===== config.mk =====
export PLATFORM = ihp-sg13g2
export DESIGN_NAME = sync_fifo_ctrl
export DESIGN_NICKNAME = d
export VERILOG_FILES = /design/src/rtl/sync_fifo_ctrl.sv
export SDC_FILE = /design/constraint.sdc
export NUM_CORES = 1
export LEC_CHECK = 0
export BUFFER_PORTS_ARGS = -buffer_cell sg13g2_buf_4
export CAP_MARGIN = 25
export CELL_PAD_IN_SITES_DETAIL_PLACEMENT = 0
export CELL_PAD_IN_SITES_GLOBAL_PLACEMENT = 1
export CORE_ASPECT_RATIO = 1.1
export CORE_MARGIN = 20
export CORE_UTILIZATION = 57
export CTS_CLUSTER_DIAMETER = 50
export DETAILED_ROUTE_END_ITERATION = 10
export PLACE_DENSITY = 0.93
export SETUP_SLACK_MARGIN = 0.3
export SLEW_MARGIN = 20
export SYNTH_ARGS = -nofsm -noshare
export SYNTH_HDL_FRONTEND = slang
export SYNTH_SLANG_ARGS = --single-unit

===== constraint.sdc =====
create_clock -name clk -period 2.38 [get_ports clk]
set_clock_uncertainty 0.1 [all_clocks]
set_input_delay 0.476 -clock clk [delete_from_list [all_inputs] [get_ports clk]]
set_output_delay 0.476 -clock clk [all_outputs]
set_load 0.05 [all_outputs]

===== src/rtl/sync_fifo_ctrl.sv =====
// Single-clock FIFO with standard or first-word-fall-through read, programmable
// almost-full/almost-empty levels, occupancy count, flush and sticky error flags.
`timescale 1ns/1ps
module sync_fifo_ctrl #(
   parameter int DATA_SIZE = 8,
   parameter int ADDR_SIZE = 4,
   parameter int FWFT      = 0,
   parameter int AF_LEVEL  = 14,
   parameter int AE_LEVEL  = 2
) (
   input  logic                 clk,
   input  logic                 rst_n,
   input  logic [DATA_SIZE-1:0] w_data,
   input  logic                 w_inc,
   input  logic                 r_inc,
   input  logic                 flush,
   output logic [DATA_SIZE-1:0] r_data,
   output logic                 w_full,
   output logic                 r_empty,
   output logic                 w_almost_full,
   output logic                 r_almost_empty,
   output logic [ADDR_SIZE:0]   count,
   output logic                 overflow,
   output logic                 underflow
);
   localparam int DEPTH = 1 << ADDR_SIZE;
   localparam logic [ADDR_SIZE:0] DEPTH_C = (ADDR_SIZE+1)'(DEPTH);
   localparam logic [ADDR_SIZE:0] AF_C    = (ADDR_SIZE+1)'(AF_LEVEL);
   localparam logic [ADDR_SIZE:0] AE_C    = (ADDR_SIZE+1)'(AE_LEVEL);

   logic [DATA_SIZE-1:0] mem [DEPTH];
   logic [ADDR_SIZE:0]   wptr, rptr, wptr_nxt, rptr_nxt, count_nxt;
   logic                 rd_ok, wr_ok, mem_empty, mem_wr, mem_rd;
   logic                 load_out, bypass, ovalid, ovalid_nxt;
   logic                 ovf_set, unf_set;

   always_comb begin
      rd_ok     = ~flush & r_inc & ~r_empty;
      wr_ok     = ~flush & w_inc & (~w_full | rd_ok);
      ovf_set   = ~flush & w_inc & ~wr_ok;
      unf_set   = ~flush & r_inc & r_empty;
      mem_empty = (wptr == rptr);
      load_out  = 1'b0;
      bypass    = 1'b0;
      mem_wr    = wr_ok;
      mem_rd    = rd_ok;
      if (FWFT != 0) begin
         // Output register is refilled whenever it is free; an empty store lets the
         // incoming word skip memory and land straight in the output register.
         load_out = ~flush & (~ovalid | rd_ok) & (~mem_empty | wr_ok);
         bypass   = load_out & mem_empty;
         mem_wr   = wr_ok & ~bypass;
         mem_rd   = load_out & ~mem_empty;
      end else begin
         load_out = rd_ok;
      end

      if (flush) begin
         wptr_nxt   = '0;
         rptr_nxt   = '0;
         count_nxt  = '0;
         ovalid_nxt = 1'b0;
      end else begin
         wptr_nxt   = wptr + {{ADDR_SIZE{1'b0}}, mem_wr};
         rptr_nxt   = rptr + {{ADDR_SIZE{1'b0}}, mem_rd};
         count_nxt  = count + {{ADDR_SIZE{1'b0}}, wr_ok} - {{ADDR_SIZE{1'b0}}, rd_ok};
         ovalid_nxt = load_out ? 1'b1 : (rd_ok ? 1'b0 : ovalid);
      end
   end

   always_ff @(posedge clk) begin
      if (mem_wr) mem[wptr[ADDR_SIZE-1:0]] <= w_data;
   end

   always_ff @(posedge clk or negedge rst_n) begin
      if (!rst_n) begin
         wptr           <= '0;
         rptr           <= '0;
         count          <= '0;
         ovalid         <= 1'b0;
         r_data         <= '0;
         w_full         <= 1'b0;
         r_empty        <= 1'b1;
         w_almost_full  <= 1'b0;
         r_almost_empty <= 1'b1;
         overflow       <= 1'b0;
         underflow      <= 1'b0;
      end else begin
         wptr           <= wptr_nxt;
         rptr           <= rptr_nxt;
         count          <= count_nxt;
         ovalid         <= ovalid_nxt;
         if (load_out) r_data <= bypass ? w_data : mem[rptr[ADDR_SIZE-1:0]];
         w_full         <= (count_nxt == DEPTH_C);
         r_empty        <= (count_nxt == '0);
         w_almost_full  <= (count_nxt >= AF_C);
         r_almost_empty <= (count_nxt <= AE_C);
         overflow       <= ~flush & (overflow | ovf_set);
         underflow      <= ~flush & (underflow | unf_set);
      end
   end
endmodule


==> flow_summary.toml, run 1 <==
[setup_path]
cpMostUsedCell = "mux4_1"
timing.critical_path.slowest_stage_cell = "buf_1"
r2r_depth = 4
critPathMaxFanout = 8
timing.critical_path.cells = "buf_1 > mux4_1 > mux4_1 > mux2_1"
regToRegStartpoint = "rptr[2]"
crit_type = "reg2reg"
crit_family = "multiplexers"
worst_setup_path_end_kind = "flop"
timing.critical_path.from = "rptr[2]"
r2r-end = "r_data[4]"
start_kind = "flop"
cp.required_ns = 2.53
crit_path_buf_inv_count = 1
timing.critical_path.slowest_cell_delay_ns = 0.41
regToRegSetupSlack_ns = 0.76
cp_data_arrival_time_ns = 1.76

[placement]
place_congestion = 0.468
place_worst_setup_slack_ns = 0.529
place_hpwl_mm = 16.2
io_buffer_count = 31

[timing]
min_period_over_period_pct = 68.0
final.setup.worst_slack_ns = 0.762
max_slew.worst_pin.slew_ns = 0.432
maxSlewHeadroom_pct = 82.8
rsz_0062_raised_after_global_routing = "false"
setup_tns_ns = 0
hold_violation_count_in_the_final_report = 0
report.final.setup_viol = 0
drv_fanout = 1
layout_min_cycle_time_ns = 1.62
timing_max_transition_violations_final = 0
fmax_mhz = 618
hold_slack_ns = 0.169

[synth]
synth.cell_area_mm2 = 0.0133
synth-warning-count = 1
synth_sequential_area_ratio_pct = 57.1
synth_area_per_cell_um2 = 25.7
postSynth.topFlopCell = "dfrbpq_1"
synth_seq_cells = 155
synth_top_cells_by_area = "dfrbpq_1, mux2_1, mux4_1, buf_4, buf_1"
synthDominantCellAreaShare_pct = 57.1
post_synth_most_frequent_cells = "dfrbpq_1, mux2_1, mux4_1"
post_synth_inst_count = 516
yosysTopAreaCell = "dfrbpq_1"
synth.most_common_cell = "dfrbpq_1"
yosys.cell_types.count = 29

[clocking]
clk-insertion-delay-late_ns = 0.37
cts_tree = "done"
cts.path.max_buffers = 3
path_clk_slew_ns = 0.03
post_cts_hold_buffer_count = 0
numCtsBuffers = 49
cts.htree.levels = 5
ctsResizeCount = 0
number_of_buffers_inserted_to_repair_setup_after_cts = 0
clock_sink_count = 155
cts.root.buffer_cell = "buf_8"

[layout]
multi_input_area_mm2 = 0.00508
layout.area.seq_mm2 = 0.00759
final_net_count = 746
post_route_cells_drive_above_1_share_pct = 11.3
diodes = 0
fill_cells = 881
syn2layout_area_growth_pct = 21.3

[die]
fp-row-count = 41
die_area_mm2 = 0.0371
tapcell.inserted = 0
die_height_um = 200
design.portCount = 32
effective_utilization_at_floorplan_pct = 59.1
die_x_um = 186
core_box_area_mm2 = 0.0225

[global_route]
gr-total-overflow = 0
global_route_wire_length_before_repair_mm = 35.8
globalRouteTotalUtil_pct = 8.60
antenna_found_initial = 0
first_global_vias = 4943
grt_max_degree = 17

[min_path]
whs_path_cells = 2
worstHoldEndpoint = "overflow"
worst_hold_startpoint = "flush"
holdCritPathClass = "in2reg"

[detailed_routing]
drtPass1Iterations = 4
vias_after_detailed_routing = 4575
drt-initial-drc-count = 275
drt-wirelength-per-cell_um = 31.0
ant_nets = 0
totalWireLength_mm = 22.8
drt_drc_violations_left = 0
routed_via_density = 6.22

[power]
power_leakage_uw = 0.524
irDropWorstVdd_mv = 4.25
power_per_cell_area_mw_per_mm2 = 486

[run_status]
run_status = "finished with violations"
failed_checks = "fanout limit"

[run]
cap_viol_max_count = 0
cell families after synthesis:
| group | synth area share [%] |
|---|---|
| other cells | 0.0546 |
| buf+inv | 4.53 |
| xor+xnor | 1.20 |
| flops | 57.1 |
| compound gates | 1.34 |
| simple gates | 5.98 |
| mux | 29.7 |
power by group:
| group | switching (uW) | internal, uW | total, uW |
|---|---|---|---|
| Sequential | 132 | 3900 | 4030 |
| Combinational | 460 | 450 | 910 |
| Clock | 892 | 2000 | 2890 |
registers in the layout (all words and copies together) (netlist names):
| signal | count |
|---|---|
| mem | 128 |
| r_empty | 1 |
| underflow | 1 |
| w_full | 1 |
| r_almost_empty | 1 |
| rptr | 4 |
| wptr | 4 |
| count | 5 |
| r_data | 8 |
| w_almost_full | 1 |
| overflow | 1 |
layout by cell type (no fill, tap or decap), types with 9 or more instances in the layout:
cell type,n
nand2_1,10
buf_8,33
buf_1,65
tiehi,128
dfrbpq_1,155
nand3_1,10
nor2_1,21
inv_1,15
mux4_1,38
nor3_1,9
mux2_1,138
buf_16,16
buf_4,31
routing by layer:
metal	vias up	GRT usage, %	routed length [um]
Metal1	2327	-	-
Metal2	2163	22.5	12800
Metal4	0	0.183	511
Metal5	-	0	0
Metal3	85	12.8	9500
worst max-delay path by stage:
| stage | end | slack [ns] | depth (start not counted) |
|---|---|---|---|
| after floorplan | mem[15][0] | 0.88 | 8 |
| final | r_data[4] | 0.76 | 4 |
| after global routing | r_data[4] | 0.69 | 4 |
| after CTS | r_data[4] | 0.76 | 4 |
| after global placement | mem[7][7] | 0.58 | 7 |
| after detailed placement | mem[7][4] | 0.53 | 7 |
cell type report:
type / count / area share (%)
sequential: 155 / 47.1
multi-input combinational: 293 / 31.6
clock buffer: 49 / 9.33
tie: 128 / 5.77
timing repair buffer: 96 / 5.72
inverter: 10 / 0.338
clock inverter: 5 / 0.169
through the flow:
| step | util, % | instances | total power [uW] | area [um^2] |
|---|---|---|---|---|
| floorplan | - | 643 | 4670 | 14200 |
| global placement | 64.9 | 682 | 4950 | 14600 |
| detailed placement | 64.9 | 682 | 4970 | 14600 |
| CTS | 71.7 | 736 | 7850 | 16100 |
| global route | 71.7 | 736 | 8050 | 16100 |
| finish | 71.7 | 736 | 7830 | 16100 |
Power figures use the tool's default switching activity.
==> inputs of run 2 (changes only) <==
--- a/config.mk
+++ b/config.mk
@@ -11,10 +11,10 @@
 export CELL_PAD_IN_SITES_GLOBAL_PLACEMENT = 1
 export CORE_ASPECT_RATIO = 1.1
 export CORE_MARGIN = 20
-export CORE_UTILIZATION = 57
+export CORE_UTILIZATION = 52
 export CTS_CLUSTER_DIAMETER = 50
 export DETAILED_ROUTE_END_ITERATION = 10
-export PLACE_DENSITY = 0.93
+export PLACE_DENSITY = 0.86
 export SETUP_SLACK_MARGIN = 0.3
 export SLEW_MARGIN = 20
 export SYNTH_ARGS = -nofsm -noshare
==> constraint.sdc (replaced) <==
create_clock -name clk -period 1.6 [get_ports clk]
set_clock_uncertainty 0.1 [all_clocks]
set_input_delay 0.32 -clock clk [delete_from_list [all_inputs] [get_ports clk]]
set_output_delay 0.32 -clock clk [all_outputs]
set_load 0.05 [all_outputs]
==> run 2 against run 1 <==
The run still ends with fanout limit unresolved. Sequential cell count did not move. Utilization fell by 4.5 points. Non-clock buffer count rose by 16. Cell area rose by 3.2%. Via count fell by 0.87%. Count of clock-buffer cells in the layout did not move. Wire length fell by 1.0%. Global-route usage fell by 0.90 points. Power rose by 49%. Fmax rose by 26%. Combinational power rose by 55%. Critical endpoint is now mem[12][7]. Highest routed layer is now Metal5.
==> flow_summary.toml, run 2 (synthesized netlist as in run 1, its figures left out) <==
[detailed_routing]
metal2Wirelength_mm = 12.1
drt-wirelength-per-cell_um = 30.0
drt-initial-drc-count = 264
totalWireLength_mm = 22.6
ant_nets = 0
vias_after_detailed_routing = 4535
dr_wl_metal3_mm = 9.82
drt_drc_violations_left = 0
metal4_length_um = 624
drtPass1Iterations = 4
routed_via_density = 6.03

[run_status]
run_status = "finished with violations"
failed_checks = "fanout limit"

[placement]
io_buffer_count = 31
place_congestion = 0.468
place_worst_setup_slack_ns = 0.0897
place_hpwl_mm = 16.5

[run]
cap_viol_max_count = 0

[layout]
leading_cell_types_in_the_layout_fill_and_taps_excluded = "dfrbpq_1, mux2_1, tiehi"
diodes = 0
syn2layout_area_growth_pct = 25.2
post_route_cells_drive_above_1_share_pct = 17.8
fill_cells = 1072
final_net_count = 762
largest_reg_flops = 128
mostFrequentLayoutCell = "dfrbpq_1"

[clocking]
path_clk_slew_ns = 0.03
clock_sink_count = 155
cts.root.buffer_cell = "buf_8"
cts.path.max_buffers = 3
numCtsBuffers = 49
clk-insertion-delay-late_ns = 0.36
cts.htree.levels = 5
cts_tree = "done"

[die]
die_height_um = 208
die_x_um = 192
fp-row-count = 43
core_box_area_mm2 = 0.0247
tapcell.inserted = 0
effective_utilization_at_floorplan_pct = 53.7
design.portCount = 32
die_area_mm2 = 0.0400

[global_route]
first_global_vias = 4991
antenna_found_initial = 0
grt_max_degree = 17
global_route_wire_length_before_repair_mm = 34.6
globalRouteTotalUtil_pct = 7.70
gr-total-overflow = 0

[timing]
rsz_0062_raised_after_global_routing = "true"
final.setup.worst_slack_ns = 0.314
report.final.setup_viol = 0
fmax_mhz = 777
min_period_over_period_pct = 80.4
setup_tns_ns = 0
max_slew.worst_pin.slew_ns = 0.252
layout_min_cycle_time_ns = 1.29
drv_fanout = 1
hold_violation_count_in_the_final_report = 0
maxSlewHeadroom_pct = 90.0
timing_max_transition_violations_final = 0

[setup_path]
crit_type = "reg2reg"
start_kind = "flop"
cp_data_arrival_time_ns = 1.43
cp.required_ns = 1.74
critPathMaxFanout = 5
worst_setup_path_end_kind = "flop"

[min_path]
holdCritPathClass = "in2reg"

[power]
power_per_cell_area_mw_per_mm2 = 700
irDropWorstVdd_mv = 5.08
power_leakage_uw = 0.639
[run 2: where the power goes]
group / internal, uW / switching (uW) / total (uW)
Combinational: 709 / 700 / 1410
Clock: 2970 / 1280 / 4250
Sequential: 5800 / 181 / 5980
Total: 9480 / 2160 / 11600
[run 2: final timing paths]
path,startpoint,endpoint,slack (ns),cells past startpoint
max in group asynchronous,rst_n,r_data[6],1.01,2
worst min register to register,overflow,overflow,0.20,2
min in group asynchronous,rst_n,w_full,0.07,1
worst max register to register,r_empty,mem[12][7],0.31,7
worst max-delay path,r_empty,mem[12][7],0.31,7
worst min-delay path,w_data[1],mem[0][1],0.06,2
[run 2: stage by stage]
stage	std cells	instance area, um^2	hold slack, ns	utilization [%]	power [uW]
final	752	16600	0.0616	67.3	11600
after global routing	752	16600	0.0381	67.3	12000
after CTS	744	16400	0.00766	66.1	11700
after detailed placement	688	14800	0.187	59.7	7430
after global placement	688	14800	0.186	59.7	7400
after floorplan	643	14200	0.197	-	6950
[run 2: layout make-up]
class | count | area (um^2) | share of cell area [%]
inverter | 10 | 54.4 | 0.327
clock buffer | 49 | 1500 | 9.04
tie | 128 | 929 | 5.58
multi-input combinational | 293 | 5130 | 30.8
timing repair buffer | 112 | 1390 | 8.37
clock inverter | 5 | 27.2 | 0.164
sequential | 155 | 7600 | 45.7
[run 2: timing repair]
action,CTS,global route
pin swaps,4,3
hold endpoints to repair,0,2
gates resized for setup,15,27
hold buffers,0,2
setup buffers,2,6
setup endpoints to repair,68,118
[run 2: worst max-delay path: stages, from the launching register on]
cell and delay [ns]:
dfrbpq_2 0.20, nand2_2 0.07, a21oi_2 0.13, nand3_1 0.15, buf_4 0.12, nor2_1 0.08, buf_2 0.14, mux2_1 0.17
[run 2: routing by layer]
metal | global-route usage, % | vias up | part of all wire [%]
Metal4 | 0 | 2 | 2.8
Metal1 | - | 2361 | -
Metal5 | 0 | - | 0.040
Metal3 | 12.1 | 90 | 43
Metal2 | 19.5 | 2082 | 54
==> inputs of run 3 (changes only) <==
--- a/config.mk
+++ b/config.mk
@@ -11,10 +11,10 @@
 export CELL_PAD_IN_SITES_GLOBAL_PLACEMENT = 1
 export CORE_ASPECT_RATIO = 1.1
 export CORE_MARGIN = 20
-export CORE_UTILIZATION = 52
+export CORE_UTILIZATION = 47
 export CTS_CLUSTER_DIAMETER = 50
 export DETAILED_ROUTE_END_ITERATION = 10
-export PLACE_DENSITY = 0.86
+export PLACE_DENSITY = 0.82
 export SETUP_SLACK_MARGIN = 0.3
 export SLEW_MARGIN = 20
 export SYNTH_ARGS = -nofsm -noshare
==> constraint.sdc (replaced) <==
create_clock -name clk -period 1 [get_ports clk]
set_clock_uncertainty 0.1 [all_clocks]
set_input_delay 0.2 -clock clk [delete_from_list [all_inputs] [get_ports clk]]
set_output_delay 0.2 -clock clk [all_outputs]
set_load 0.05 [all_outputs]
==> run 3 against run 2 <==
The flow finishes with violations (fanout limit, setup timing). Final cell count rose by 9.4%. Critical path depth is the same. Combinational power up 120%. Register-to-register slack worse by 0.56 ns. Clock power grew 62%. Worst setup slack got worse by 0.56 ns. First-iteration DRC count shrank 0.76%. Power up 68%. Non-clock buffer count is 70 higher. Utilization fell by 0.43 points. Sequential power rose by 61%. Largest cell class unchanged.
==> flow_summary.toml, run 3 (synthesized netlist as in run 1, its figures left out) <==
[run_status]
run_status = "finished with violations"
failed_checks = "fanout limit, setup timing"

[placement]
place_hpwl_mm = 17.4
place_congestion = 0.471
io_buffer_count = 31
placed_cells = 725

[global_route]
globalRouteTotalUtil_pct = 8.02
grt.metal2_usage_pct = 20.7
antenna_found_initial = 0
global_route_wire_length_before_repair_mm = 38.8
gr-total-overflow = 0
grt.metal3_usage_pct = 12.0
busiest_layer = "Metal2"
grt_max_degree = 17
gr-usage-metal4_pct = 0.169
first_global_vias = 5211

[clocking]
cts.htree.levels = 5
cts_tree = "done"
cts.root.buffer_cell = "buf_8"
numCtsBuffers = 49
path_clk_slew_ns = 0.03
clock_sink_count = 155
clk-insertion-delay-late_ns = 0.37
cts.path.max_buffers = 3

[die]
tapcell.inserted = 0
fp-row-count = 45
die_area_mm2 = 0.0433
design.portCount = 32
effective_utilization_at_floorplan_pct = 48.9
core_box_area_mm2 = 0.0272
die_x_um = 200
die_height_um = 216

[setup_path]
worst_setup_path_end_kind = "flop"
cp_data_arrival_time_ns = 1.40
crit_path_buf_inv_count = 2
r2r_depth = 7
start_kind = "flop"
cpMostUsedCell = "nand2_2"
timing.critical_path.slowest_stage_cell = "dfrbpq_2"
crit_type = "reg2reg"
critical_path_depth = 7
crit_family = "simple AND/OR/NAND/NOR gates"
timing.critical_path.slowest_cell_delay_ns = 0.18
timing.critical_path.cells = "nand2_2 > a21oi_2 > nand2_2 > buf_4 > nor3_2 > buf_2 > mux2_1"
critPathMaxFanout = 5
cp.required_ns = 1.15

[power]
power_leakage_uw = 0.739
irDropWorstVdd_mv = 14.4
power_per_cell_area_mw_per_mm2 = 1070

[detailed_routing]
metal4_length_um = 880
metal2Wirelength_mm = 14.4
vias_after_detailed_routing = 4853
ant_nets = 0
drtPass1Iterations = 4
drt_drc_violations_left = 0
totalWireLength_mm = 25.7
dr_wl_metal3_mm = 10.4
drt-initial-drc-count = 262
drt-wirelength-per-cell_um = 31.2
routed_via_density = 5.90

[timing]
drv_fanout = 1
layout_min_cycle_time_ns = 1.25
maxSlewHeadroom_pct = 91.9
final.setup.worst_slack_ns = -0.251
hold_violation_count_in_the_final_report = 0
report.final.setup_viol = 156
max_slew.worst_pin.slew_ns = 0.203
rsz_0062_raised_after_global_routing = "true"
timing_max_transition_violations_final = 0
fmax_mhz = 799
min_period_over_period_pct = 125

[layout]
finish.cell_count_without_fillers = 823
fill_cells = 1159
final_net_count = 832
diodes = 0
largest_reg_flops = 128
leading_cell_types_in_the_layout_fill_and_taps_excluded = "mux2_1, dfrbpq_1, tiehi"
syn2layout_area_growth_pct = 36.8
post-route-util_pct = 66.8
post_route_cells_drive_above_1_share_pct = 24.4
mostFrequentLayoutCell = "mux2_1"

[run]
cap_viol_max_count = 0

[min_path]
whs_path_cells = 3
holdCritPathClass = "in2reg"
run 3: worst paths after layout:
kind | startpoint | endpoint | slack (ns)
setup / recovery | r_empty | mem[7][7] | -0.25
hold / removal | w_data[1] | mem[1][1] | 0.04
setup reg to reg | r_empty | mem[7][7] | -0.25
hold reg to reg | mem[7][5] | mem[7][5] | 0.21
max in group asynchronous | rst_n | wptr[0] | 0.38
min in group asynchronous | rst_n | underflow | 0.08
run 3: cell type report:
| cell class | count | area, um^2 | share of cell area, % |
|---|---|---|---|
| Clock buffer | 50 | 1510 | 8.32 |
| Clock inverter | 5 | 27.2 | 0.150 |
| Inverter | 10 | 61.7 | 0.339 |
| Multi-Input combinational cell | 293 | 5230 | 28.8 |
| Sequential cell | 155 | 7630 | 42.0 |
| Tie cell | 128 | 929 | 5.11 |
| Timing Repair Buffer | 182 | 2790 | 15.3 |
run 3: tightest hold or removal path: cells and delay by family:
family   cells  cell delay, ns
buf+inv      2            0.16
mux          1            0.12
run 3: per-stage QoR:
| stage | area, um^2 | setup WS [ns] | hold slack [ns] | TNS (ns) | total power [uW] |
|---|---|---|---|---|---|
| after CTS | 17900 | -0.219 | 0.0146 | -25.94 | 19500 |
| after detailed placement | 15500 | -0.378 | 0.187 | -41.84 | 12000 |
| final | 18200 | -0.251 | 0.0377 | -25.16 | 19500 |
| after global placement | 15500 | -0.341 | 0.175 | -38.73 | 12000 |
| after floorplan | 14600 | -0.194 | 0.197 | -22.23 | 11300 |
| after global routing | 18200 | -0.352 | 0.00518 | -38.20 | 20100 |
run 3: what timing repair did:
action,in CTS,in global routing
hold buffers,10,1
hold endpoints to repair,33,2
pin swaps,17,11
gates resized for setup,65,21
setup buffers,19,13
endpoints found under the setup margin,173,174
run 3: routing by layer:
metal   vias to the layer above  part of all wire (%)
Metal5                        -                     0
Metal4                        0                   3.4
Metal3                      103                    40
Metal2                     2255                    56
Metal1                     2495                     -
run 3: report_power, final:
part / switching (uW) / internal, uW
Sequential: 281 / 9320
Combinational: 1290 / 1750
Clock: 2130 / 4760
Total: 3700 / 15800
